**config.mk**
```make
export PLATFORM = ihp-sg13g2
export DESIGN_NAME = lag_pl_credit_free_pool_flat
export DESIGN_NICKNAME = d
export VERILOG_FILES = /design/src/rtl/lag_pl_credit_free_pool_if.sv /design/src/rtl/lag_pl_credit_free_pool.sv /design/src/flat_wrapper.sv
export SDC_FILE = /design/constraint.sdc
export NUM_CORES = 1
export LEC_CHECK = 0
export BUFFER_PORTS_ARGS = -buffer_cell sg13g2_buf_2
export CAP_MARGIN = 10
export CELL_PAD_IN_SITES_DETAIL_PLACEMENT = 1
export CELL_PAD_IN_SITES_GLOBAL_PLACEMENT = 2
export CORE_AREA = 24 24 98 119
export CTS_BUF_LIST = sg13g2_buf_4 sg13g2_buf_8
export DETAILED_ROUTE_END_ITERATION = 16
export DIE_AREA = 0 0 122 143
export PLACE_DENSITY_LB_ADDON = 0.1
export SYNTH_ARGS = -nofsm -noshare
export SYNTH_HDL_FRONTEND = slang
export SYNTH_SLANG_ARGS = --single-unit
```
**constraint.sdc**
```tcl
create_clock -name clk -period 1.2 [get_ports clk]
set_input_delay 0.18 -clock clk [delete_from_list [all_inputs] [get_ports clk]]
set_output_delay 0.18 -clock clk [all_outputs]
set_load 0.01 [all_outputs]
```
**src/rtl/lag_pl_credit_free_pool_if.sv**
```systemverilog
// Link/allocator-facing bundle of the per-port PL free pool.
// master: output-port link and PL allocator; slave: the free pool itself.
interface lag_pl_credit_free_pool_if #(
  parameter int NUM_PLS_GLOBAL = 4
);
  localparam int CNT_W = $clog2(NUM_PLS_GLOBAL + 1);

  logic [NUM_PLS_GLOBAL-1:0] flit_valid;
  logic [NUM_PLS_GLOBAL-1:0] flit_tail;
  logic [NUM_PLS_GLOBAL-1:0] credit_return;
  logic [NUM_PLS_GLOBAL-1:0] pl_allocated;
  logic [NUM_PLS_GLOBAL-1:0] pl_alloc_status;
  logic [NUM_PLS_GLOBAL-1:0] pl_credit_avail;
  logic [NUM_PLS_GLOBAL-1:0] pl_empty;
  logic [CNT_W-1:0]          free_count;
  logic                      error;

  modport master (
    output flit_valid, flit_tail, credit_return, pl_allocated,
    input  pl_alloc_status, pl_credit_avail, pl_empty, free_count, error
  );

  modport slave (
    input  flit_valid, flit_tail, credit_return, pl_allocated,
    output pl_alloc_status, pl_credit_avail, pl_empty, free_count, error
  );
endinterface

```
**src/rtl/lag_pl_credit_free_pool.sv**
```systemverilog
// Per-output-port packet-lane free pool with downstream credit tracking.
// Offers free PLs either all at once or oldest-first from a circular id queue.
module lag_pl_credit_free_pool #(
  parameter int NUM_PLS_GLOBAL   = 4,
  parameter int NUM_PLS_LOCAL    = 4,
  parameter int BUF_DEPTH        = 4,
  parameter int FIFO_MODE        = 0,
  parameter int ALLOC_WHEN_EMPTY = 0
) (
  input logic                  clk,
  input logic                  rst_n,
  lag_pl_credit_free_pool_if.slave bus
);

  localparam int N  = NUM_PLS_GLOBAL;
  localparam int CW = $clog2(BUF_DEPTH + 1);
  localparam int IW = (N > 1) ? $clog2(N) : 1;
  localparam int FW = $clog2(N + 1);

  localparam logic [CW-1:0] FULL_CRED  = CW'(BUF_DEPTH);
  localparam logic [N-1:0]  LOCAL_MASK = N'((64'd1 << NUM_PLS_LOCAL) - 64'd1);

  logic [CW-1:0] credit_q [N];
  logic [CW-1:0] credit_d [N];
  logic [N-1:0]  free_q, free_d;
  logic          error_q, error_d;
  logic [IW-1:0] queue_q [N];
  logic [IW-1:0] queue_d [N];
  logic [IW-1:0] head_q, head_d;
  logic [IW-1:0] tail_q, tail_d;
  logic [FW-1:0] count_q, count_d;

  logic [N-1:0]  credit_avail, empty;
  logic [N-1:0]  fifo_offer, unr_offer, offer;
  logic [FW-1:0] free_pop;
  logic [IW-1:0] head_id;

  function automatic logic [IW-1:0] ptr_inc(input logic [IW-1:0] p);
    if (p == IW'(N - 1)) return '0;
    return p + IW'(1);
  endfunction

  // Offer and status outputs, purely from registered state.
  always_comb begin
    credit_avail = '0;
    empty        = '0;
    free_pop     = '0;
    for (int i = 0; i < N; i++) begin
      credit_avail[i] = (credit_q[i] != '0);
      empty[i]        = (credit_q[i] == FULL_CRED);
      free_pop        = free_pop + FW'(free_q[i]);
    end
    head_id    = queue_q[head_q];
    fifo_offer = '0;
    if (count_q != '0 && (ALLOC_WHEN_EMPTY == 0 || empty[head_id])) begin
      fifo_offer[head_id] = 1'b1;
    end
    unr_offer = free_q & ((ALLOC_WHEN_EMPTY != 0) ? empty : '1);
    offer     = (FIFO_MODE != 0) ? fifo_offer : unr_offer;
  end

  assign bus.pl_alloc_status = offer;
  assign bus.pl_credit_avail = credit_avail;
  assign bus.pl_empty        = empty;
  assign bus.free_count      = (FIFO_MODE != 0) ? count_q : free_pop;
  assign bus.error           = error_q;

  logic [N-1:0]  tail_ev, local_tails;
  logic          err, pop, push;
  logic [IW-1:0] push_id;
  logic [FW-1:0] count_after_pop;

  // Next-state: credits, free flags, queue pointers and protocol checks.
  always_comb begin
    err     = 1'b0;
    tail_ev = bus.flit_valid & bus.flit_tail;
    free_d  = free_q;
    head_d  = head_q;
    tail_d  = tail_q;
    count_d = count_q;
    for (int i = 0; i < N; i++) begin
      queue_d[i]  = queue_q[i];
      credit_d[i] = credit_q[i];
    end

    // Non-local PLs must stay silent; their state is never touched.
    if (((bus.flit_valid | bus.credit_return | bus.pl_allocated) & ~LOCAL_MASK) != '0) begin
      err = 1'b1;
    end

    for (int i = 0; i < N; i++) begin
      if (i < NUM_PLS_LOCAL) begin
        if (bus.flit_valid[i] && !bus.credit_return[i]) begin
          if (credit_q[i] == '0) err = 1'b1;
          else credit_d[i] = credit_q[i] - CW'(1);
        end else if (bus.credit_return[i] && !bus.flit_valid[i]) begin
          if (credit_q[i] == FULL_CRED) err = 1'b1;
          else credit_d[i] = credit_q[i] + CW'(1);
        end
        // Tail beats a same-cycle allocation (single-flit packet).
        if (tail_ev[i]) begin
          if (free_q[i] && !bus.pl_allocated[i]) err = 1'b1;
          free_d[i] = 1'b1;
        end else if (bus.pl_allocated[i]) begin
          free_d[i] = 1'b0;
        end
      end
    end

    local_tails     = tail_ev & LOCAL_MASK;
    pop             = 1'b0;
    push            = 1'b0;
    push_id         = '0;
    count_after_pop = count_q;

    if (FIFO_MODE == 0) begin
      if ((bus.pl_allocated & ~offer & LOCAL_MASK) != '0) err = 1'b1;
    end else begin
      if (bus.pl_allocated != '0) begin
        if (bus.pl_allocated == offer) pop = 1'b1;
        else err = 1'b1;
      end
      if ((local_tails & (local_tails - N'(1))) != '0) err = 1'b1;
      for (int i = N - 1; i >= 0; i--) begin
        if (local_tails[i]) push_id = IW'(i);
      end
      push = (local_tails != '0);

      // Pop first so a re-queued single-flit PL lands behind the others.
      if (pop) begin
        head_d          = ptr_inc(head_q);
        count_after_pop = count_q - FW'(1);
      end
      count_d = count_after_pop;
      if (push) begin
        if (count_after_pop == FW'(N)) begin
          err = 1'b1;
        end else begin
          queue_d[tail_q] = push_id;
          tail_d          = ptr_inc(tail_q);
          count_d         = count_after_pop + FW'(1);
        end
      end
    end

    error_d = error_q | err;
  end

  // State registers with synchronous active-low reset.
  always_ff @(posedge clk) begin
    if (!rst_n) begin
      for (int i = 0; i < N; i++) begin
        credit_q[i] <= (i < NUM_PLS_LOCAL) ? FULL_CRED : '0;
        queue_q[i]  <= IW'(i);
      end
      free_q  <= LOCAL_MASK;
      error_q <= 1'b0;
      head_q  <= '0;
      tail_q  <= IW'(NUM_PLS_LOCAL % N);
      count_q <= FW'(NUM_PLS_LOCAL);
    end else begin
      for (int i = 0; i < N; i++) begin
        credit_q[i] <= credit_d[i];
        queue_q[i]  <= queue_d[i];
      end
      free_q  <= free_d;
      error_q <= error_d;
      head_q  <= head_d;
      tail_q  <= tail_d;
      count_q <= count_d;
    end
  end

endmodule

```
**src/flat_wrapper.sv**
```systemverilog
// flat-port wrapper written by rule: the top's interface ports become plain ports
module lag_pl_credit_free_pool_flat 
#(
  parameter int NUM_PLS_GLOBAL   = 4,
  parameter int NUM_PLS_LOCAL    = 4,
  parameter int BUF_DEPTH        = 4,
  parameter int FIFO_MODE        = 0,
  parameter int ALLOC_WHEN_EMPTY = 0
)
  (clk, rst_n, bus_flit_valid, bus_flit_tail, bus_credit_return, bus_pl_allocated, bus_pl_alloc_status, bus_pl_credit_avail, bus_pl_empty, bus_free_count, bus_error);
  lag_pl_credit_free_pool_if #(.NUM_PLS_GLOBAL(NUM_PLS_GLOBAL)) bus_i ();
  input logic clk;
  input logic rst_n;
  input wire logic [$bits(bus_i.flit_valid)-1:0] bus_flit_valid;
  input wire logic [$bits(bus_i.flit_tail)-1:0] bus_flit_tail;
  input wire logic [$bits(bus_i.credit_return)-1:0] bus_credit_return;
  input wire logic [$bits(bus_i.pl_allocated)-1:0] bus_pl_allocated;
  output wire logic [$bits(bus_i.pl_alloc_status)-1:0] bus_pl_alloc_status;
  output wire logic [$bits(bus_i.pl_credit_avail)-1:0] bus_pl_credit_avail;
  output wire logic [$bits(bus_i.pl_empty)-1:0] bus_pl_empty;
  output wire logic [$bits(bus_i.free_count)-1:0] bus_free_count;
  output wire logic [$bits(bus_i.error)-1:0] bus_error;
  assign bus_i.flit_valid = bus_flit_valid;
  assign bus_i.flit_tail = bus_flit_tail;
  assign bus_i.credit_return = bus_credit_return;
  assign bus_i.pl_allocated = bus_pl_allocated;
  assign bus_pl_alloc_status = bus_i.pl_alloc_status;
  assign bus_pl_credit_avail = bus_i.pl_credit_avail;
  assign bus_pl_empty = bus_i.pl_empty;
  assign bus_free_count = bus_i.free_count;
  assign bus_error = bus_i.error;
  lag_pl_credit_free_pool #(.NUM_PLS_GLOBAL(NUM_PLS_GLOBAL), .NUM_PLS_LOCAL(NUM_PLS_LOCAL), .BUF_DEPTH(BUF_DEPTH), .FIFO_MODE(FIFO_MODE), .ALLOC_WHEN_EMPTY(ALLOC_WHEN_EMPTY)) u_core (.clk(clk), .rst_n(rst_n), .bus(bus_i));
endmodule
```
-- Word-level counts from Yosys, hierarchy flattened
Memories as Yosys holds them, arrays and structs flattened.
Cells that the tools add are included.
- register bits: 5
- bits in writable memories: 12
- memories: 1
- memory list (name ; depth ; bits a word ; read ports ; clocked after Yosys merged registers in ; write ports ; RTL line ; RTL):
    u_core.credit_q ; 4 ; 3 ; 4 ; 0 ; 4 ; lag_pl_credit_free_pool.sv:23 ; logic [CW-1:0] credit_q [N];
- add/subtract/negate cells: 11
- equality and inequality tests: 4
- mux-type cells: 47
- bitwise gates (word level): 9
- reduce and logical (&&, ||, !) cells: 37
- operators with widths (operator ; count):
    two-way mux 3 bit ; 20
    two-way mux 1 bit ; 27
    adder 3 x 1 -> 3 bit (second input constant) ; 4
    equality test 3 bit (second input constant) ; 4
    logical AND 1 bit ; 12
    zero test 1 bit ; 12
    zero test 3 bit ; 4
    nonzero test 3 bit ; 4
    subtractor 3 x 1 -> 3 bit (second input constant) ; 4
    AND 4 bit ; 2
    OR reduction 2 bit ; 4
    adder 3 x 1 -> 3 bit ; 2
    bitwise OR 1 bit ; 5
    NOT 4 bit ; 1
    nonzero test 4 bit ; 1
    adder 1 x 1 -> 2 bit ; 1
    NOT 1 bit ; 1

-- Depth between registers and ports, before layout
Gate-level depths: netlist (run 1).
An unclocked memory read counts as a cell.
- depth in word-level cells: 24
- mapped depth: 6
- gate-level depth less buffers: 5

-- Worst setup path after synthesis (run 1)
Ideal clock, no wire load.
- kind: register to register
- start point: reg u_core.free_q[2], in the netlist u_core.bus.pl_alloc_status[2]
- end point: reg u_core.error_q, in the netlist u_core.bus.error
- arrival time: 0.780 ns
- required time: 1.083 ns
- path slack: 0.303 ns
- stages on the path, launching flop included: 6
- path buffers: 0
- cell sequence: dfrbpq_1 nor2b_1 nor4_2 and4_1 nand4_1 and2_1
- longest elaborated chain between the ends: 10
- ends and longest elaborated chain (item ; RTL line ; RTL):
    start, declared ; lag_pl_credit_free_pool.sv:25 ; logic [N-1:0] free_q, free_d;
    start signal, assigned ; lag_pl_credit_free_pool.sv:166 ; free_q <= free_d;
    logical AND 1 bit ; lag_pl_credit_free_pool.sv:102 ; if (free_q[i] && !bus.pl_allocated[i]) err = 1'b1;
    two-way mux 1 bit ; lag_pl_credit_free_pool.sv:102 ;
    two-way mux 1 bit ; lag_pl_credit_free_pool.sv:101 ; if (tail_ev[i]) begin
    two-way mux 1 bit ; lag_pl_credit_free_pool.sv:97 ; if (credit_q[i] == FULL_CRED) err = 1'b1;
    two-way mux 1 bit ; lag_pl_credit_free_pool.sv:96 ; end else if (bus.credit_return[i] && !bus.flit_valid[i]) begin
    two-way mux 1 bit ; lag_pl_credit_free_pool.sv:93 ; if (bus.flit_valid[i] && !bus.credit_return[i]) begin
    two-way mux 1 bit ; lag_pl_credit_free_pool.sv:102 ;
    two-way mux 1 bit ; lag_pl_credit_free_pool.sv:101 ;
    two-way mux 1 bit (*) ; lag_pl_credit_free_pool.sv:117 ; if ((bus.pl_allocated & ~offer & LOCAL_MASK) != '0) err = 1'b1;
    bitwise OR 1 bit (*) ; lag_pl_credit_free_pool.sv:146 ; error_d = error_q | err;
    end signal, assigned ; lag_pl_credit_free_pool.sv:167 ; error_q <= error_d;
    end, declared ; lag_pl_credit_free_pool.sv:26 ; logic error_q, error_d;
Mark *: on every way between the ends. The rest lies on a longest branch, timed or not.
A chain may end at the register's enable or synchronous reset.

-- Worst setup path after layout (run 1)
- start point: reg u_core.free_q[3], in the netlist u_core.bus.pl_alloc_status[3]
- end point: out bus_free_count[1]
- longest elaborated chain between the ends: 1
- ends and longest elaborated chain (item ; RTL line ; RTL):
    adder 3 x 1 -> 3 bit ; lag_pl_credit_free_pool.sv:51 ; free_pop = free_pop + FW'(free_q[i]);
    end, declared ; flat_wrapper.sv:21 ; output wire logic [$bits(bus_i.free_count)-1:0] bus_free_count;
No other way between the ends.

==> results.yml, run 1 <==
outcome:
  run_status: "complete, no violations"
synth:
  synth.distinct_cells: 27
  ys_seq_elements: 17
  ys_seq_area_share_pct: 37.3
  ys.flop_type: "dfrbpq_1"
  synth_warnings: 1
  netlist_area_mm2: 0.00223
  syn_avg_cell_area_um2: 14.4
  synthCells: 155
sta:
  drv_fanout: 0
  setup_viol: 0
  tns_ps: 0
  fin_crit_sh_pct: 90.0
  fin_skew_ps: 3.82
  fmax_mhz: 926
  drv_slew: 0
  hold_violations: 0
  worst_pin_slew_ps: 181
  fin_crit_ps: 1080
  rsz0062_at_grt: "no"
  slew_headroom_pct: 92.8
detailed_routing:
  antenna_left: 0
  first_iter_violations: 52
  via_per_inst: 5.57
  drc: 0
  routed_wl_mm: 4.95
  first_pass_iters: 4
  dr_total_vias: 1180
  wl_per_cell_um: 23.3
clock_tree:
  post_cts_resized: 0
  ctsHoldBuffers: 0
  cts_tree: "done"
  ctsRootBufferMaster: "buf_4"
  cts_setup_buffers: 0
  h-tree-depth: 2
  cts_sinks: 17
  numCtsBuffers: 5
  clk_path_buf_depth: 2
  clk_latency_ps: 190
  clk_pin_slew_ps: 40
worst_setup_path:
  path_max_fanout: 8
  cp-end-kind: "output port"
  critPathArrivalTime_ps: 900
  crit_type: "flop to output port"
  worstPathRequired_ps: 1020
  cp-start-kind: "flop"
pwr:
  ir_drop_v: 0.00580
  power.density_mw_per_mm2: 578
  total_leakage_power_uw: 0.238
grt:
  antenna_found_initial: 0
  track_usage_pct: 4.20
  grt_pass1_wl_mm: 7.98
  grt_pass1_vias: 1280
  grt_overflow: 0
  grt_max_degree: 9
final_layout:
  layout_common_cells: "buf_2 (33), o21ai_1 (26), dfrbpq_1 (17), tiehi (17), nand2b_1 (15)"
  drive_above_1_share_pct: 19.3
  synthToLayoutAreaGrowth_pct: 21.9
  nets: 229
  diodes: 0
  final_common_cell: "buf_2"
  fin_area_mm2: 0.00272
placed_design:
  gp_congestion: 0.529
  numPortBuffers: 33
  place_area_mm2: 0.00263
  place_hpwl_mm: 4.04
floorplan:
  num_tap_cells: 0
  ios: 34
  die_area_mm2: 0.0174
  rows: 24
  start_util_pct: 33.3
  die_h_um: 143
  fp.dieW_um: 122
  core-area_mm2: 0.00671
job:
  cap_viol_max_count: 0
worst_hold_path:
  hold_class: "input port to flop"
[cell usage after synthesis (2+ instances only)]
library cell	number	area [um^2]
o21ai_1	26	236
dfrbpq_1	17	833
nand2b_1	15	136
nor2b_1	14	127
and2_1	11	99.8
a21oi_1	7	63.5
nand3b_1	7	88.9
nor2_1	7	50.8
xor2_1	7	102
nand2_1	6	43.5
mux2_1	5	90.7
a22oi_1	4	43.4
nand3_1	4	36.3
nand4_1	4	43.5
inv_1	3	16.3
xnor2_1	3	43.5
and4_1	2	29.0
buf_4	2	29.0
nor2b_2	2	25.4
or2_1	2	18.1
[metal layers]
layer / vias up / GRT usage (%) / wire length (um)
Metal1: 648 / - / -
Metal2: 530 / 10.0 / 2540
Metal3: 2 / 7.11 / 2400
Metal4: 0 / 0 / 2
Metal5: - / 0 / 0
[layout make-up]
class | instances | area, um^2
clock buffer | 5 | 72.6
sequential | 17 | 833
clock inverter | 3 | 16.3
multi-input combinational | 130 | 1330
timing repair buffer | 37 | 328
inverter | 3 | 16.3
fill | 512 | 3980
tie | 17 | 123
[worst max-delay path, stage by stage, from the launching register on]
cell	delay [ps]
dfrbpq_1	270
a21o_1	150
a21oi_1	60
nor3_1	110
buf_2	120
[flip-flops by register name (all words and copies together) (netlist names)]
signal,cells
u_core.credit_q,12
u_core.bus.pl_alloc_status,4
u_core.bus.error,1
[metrics by stage]
step,util [%],power [uW],hold WS (ps),cells,setup WS (ps)
final,40.6,1570,177,212,120
after CTS,40.6,1590,178,212,107
after global placement,39.3,1270,376,204,263
after global routing,40.6,1680,184,212,50.0
after floorplan,-,1140,267,171,303
after detailed placement,39.3,1280,378,204,255
[cell families after synthesis]
kind of cell	Yosys count	synth area share [%]
AND/OR/NAND/NOR	77	33.1
AO/OA/AOI/OAI	38	15.9
flip-flops	17	37.3
XOR/XNOR	10	6.50
buffers and inverters	7	2.76
multiplexers	5	4.06
other	1	0.325
[final timing paths]
| path | cells past startpoint | end | from | slack [ps] |
|---|---|---|---|---|
| max reg2reg | 5 | u_core.bus.error$_SDFF_PN0_ | u_core.bus.pl_alloc_status[1]$_SDFFE_PP1P_ | 250 |
| min | 2 | u_core.bus.pl_alloc_status[1]$_SDFFE_PP1P_ | rst_n | 180 |
| min reg2reg | 2 | u_core.credit_q[0][0]$_SDFFE_PN0P_ | u_core.credit_q[0][0]$_SDFFE_PN0P_ | 390 |
| max | 4 | bus_free_count[1] | u_core.bus.pl_alloc_status[3]$_SDFFE_PP1P_ | 120 |
[power breakdown]
group | switching [uW] | internal [uW] | total [uW]
Sequential | 64.1 | 825 | 889
Clock | 144 | 161 | 304
Combinational | 179 | 201 | 380
Total | 387 | 1190 | 1570
(Power assumes the default switching activity.)
==> run 2: changes to the inputs <==
Settings changed: BUFFER_PORTS_ARGS -buffer_cell sg13g2_buf_2 to unset, CORE_AREA 24 24 98 119 to 24 24 92 112, DIE_AREA 0 0 122 143 to 0 0 116 136, DONT_BUFFER_PORTS set to 1, RECOVER_POWER set to 50, TNS_END_PERCENT set to 50.
==> run 2 against run 1 <==
Compared with the run above: power decreased by 5.4%; core utilization increased by 2.2 points; sequential share of layout area increased by 4.0 points; non-clock buffer count decreased by 35; die area decreased by 9.6%; register-to-register slack got worse by 60 ps; wire length decreased by 7.7%; combinational power decreased by 25%; clock-buffer cell count unchanged; final cell count decreased by 17%; via count decreased by 11%; design area decreased by 12%.
==> results.yml, run 2 (same netlist as run 1, synthesis figures left out) <==
outcome:
  run_status: "complete, no violations"
worst_setup_path:
  path_max_fanout: 8
  critPathArrivalTime_ps: 910
  cp-start-kind: "flop"
  r2r_end: "u_core.bus.error$_SDFF_PN0_"
  reg2reg_slack_ps: 190
  timing.critical_path.slowest_cell_delay_ps: 300
  cp-end-kind: "output port"
  worstPathRequired_ps: 1020
  crit_start: "u_core.bus.pl_alloc_status[3]$_SDFFE_PP1P_"
  crit_cells: 3
  rr_worst_depth: 5
  crit_path_cell_trace: "a21o_1, a21oi_1, nor3_1"
  crit_type: "flop to output port"
  rr_startpoint: "u_core.bus.pl_alloc_status[2]$_SDFFE_PP1P_"
  cp.buffers_inverters: 0
  cp_slowest_cell: "dfrbpq_1"
  crit_family: "flip-flops"
  cp-endpoint: "bus_free_count[1]"
floorplan:
  start_util_pct: 39.7
  die_h_um: 136
  num_tap_cells: 0
  rows: 22
  die_area_mm2: 0.0158
  ios: 34
  fp.dieW_um: 116
  core-area_mm2: 0.00563
placed_design:
  place_area_mm2: 0.00232
  numPortBuffers: 0
  placedCellCount: 169
  gp_congestion: 0.563
  place_hpwl_mm: 3.64
detailed_routing:
  wl_per_cell_um: 25.8
  via_per_inst: 5.91
  dr_total_vias: 1046
  dr_wl_metal4_um: 6
  drc: 0
  first_iter_violations: 50
  metal3WireLength_mm: 2.24
  routed_wl_mm: 4.57
  wl_metal2_mm: 2.32
  antenna_left: 0
  first_pass_iters: 4
clock_tree:
  h-tree-depth: 2
  post_cts_resized: 0
  clk_path_buf_depth: 2
  cts_setup_buffers: 0
  clk_latency_ps: 190
  ctsHoldBuffers: 0
  clk_pin_slew_ps: 40
  cts_sinks: 17
  cts_tree: "done"
  ctsRootBufferMaster: "buf_4"
  numCtsBuffers: 5
final_layout:
  final_common_cell: "o21ai_1"
  final_cells: 177
  synthToLayoutAreaGrowth_pct: 7.80
  num-fill-cells: 415
  fin_area_mm2: 0.00241
  largest_register_ffs: 12
  drive_above_1_share_pct: 4.52
  nets: 194
  seqCellArea_um2: 833
  diodes: 0
  multiInputGateArea_mm2: 0.00133
  regMostFlops: "u_core.credit_q"
  layout_common_cells: "o21ai_1 (26), dfrbpq_1 (17), tiehi (17)"
grt:
  grt_pass1_vias: 1050
  antenna_found_initial: 0
  grt_overflow: 0
  grt_max_degree: 18
  track_usage_pct: 4.14
  grt_pass1_wl_mm: 7.11
sta:
  slew_headroom_pct: 91.7
  tns_ps: 0
  drv_slew: 0
  setup_viol: 0
  fmax_mhz: 920
  fin_skew_ps: 2.66
  fin_crit_sh_pct: 90.6
  hold_violations: 0
  drv_fanout: 0
  fin_crit_ps: 1090
  worst_pin_slew_ps: 208
  rsz0062_at_grt: "no"
job:
  cap_viol_max_count: 0
worst_hold_path:
  min-delay-start: "rst_n"
  hold_class: "input port to flop"
pwr:
  ir_drop_v: 0.00279
  total_leakage_power_uw: 0.193
  power.density_mw_per_mm2: 618
-- run 2: per-stage QoR --
step | hold WS (ps) | util, % | total power [uW] | setup WS (ps)
after global placement | 259 | 41.2 | 1180 | 227
after floorplan | 267 | - | 1140 | 303
after global routing | 49.2 | 42.8 | 1570 | 16.0
after CTS | 58.6 | 42.8 | 1510 | 88.7
final | 57.6 | 42.8 | 1490 | 113
after detailed placement | 262 | 41.2 | 1190 | 190
-- run 2: area by class of cell --
type	instances	share of cell area [%]
clock inverter	3	0.678
inverter	3	0.678
tie	17	5.12
multi-input combinational	130	55.3
clock buffer	5	3.01
sequential	17	34.6
timing repair buffer	2	0.603
-- run 2: per-layer routing --
layer   up-vias  GRT usage [%]  share of wire (%)
Metal5        -              0                  0
Metal1      577              -                  -
Metal4        0              0               0.13
Metal3        2           7.08                 49
Metal2      467           9.85                 51
-- run 2: worst reg2reg max path, delay by kind of cell (launching register included) --
family	cells	stage delay [ps]
DFF	1	290
and+or+nand+nor	5	610
-- run 2: power breakdown --
part | switching (uW) | internal, uW
logic | 138 | 146
clock network | 147 | 161
registers | 71.0 | 825
-- run 2: worst min path at each step --
stage | cells past startpoint | to | slack, ps
final | 1 | u_core.bus.pl_alloc_status[2]$_SDFFE_PP1P_ | 60
after global routing | 1 | u_core.bus.pl_alloc_status[2]$_SDFFE_PP1P_ | 50
after CTS | 1 | u_core.bus.pl_alloc_status[2]$_SDFFE_PP1P_ | 60
after detailed placement | 1 | u_core.credit_q[0][11]$_SDFFE_PN1P_ | 260
after global placement | 1 | u_core.bus.pl_alloc_status[1]$_SDFFE_PP1P_ | 260
after floorplan | 1 | u_core.bus.error$_SDFF_PN0_ | 270
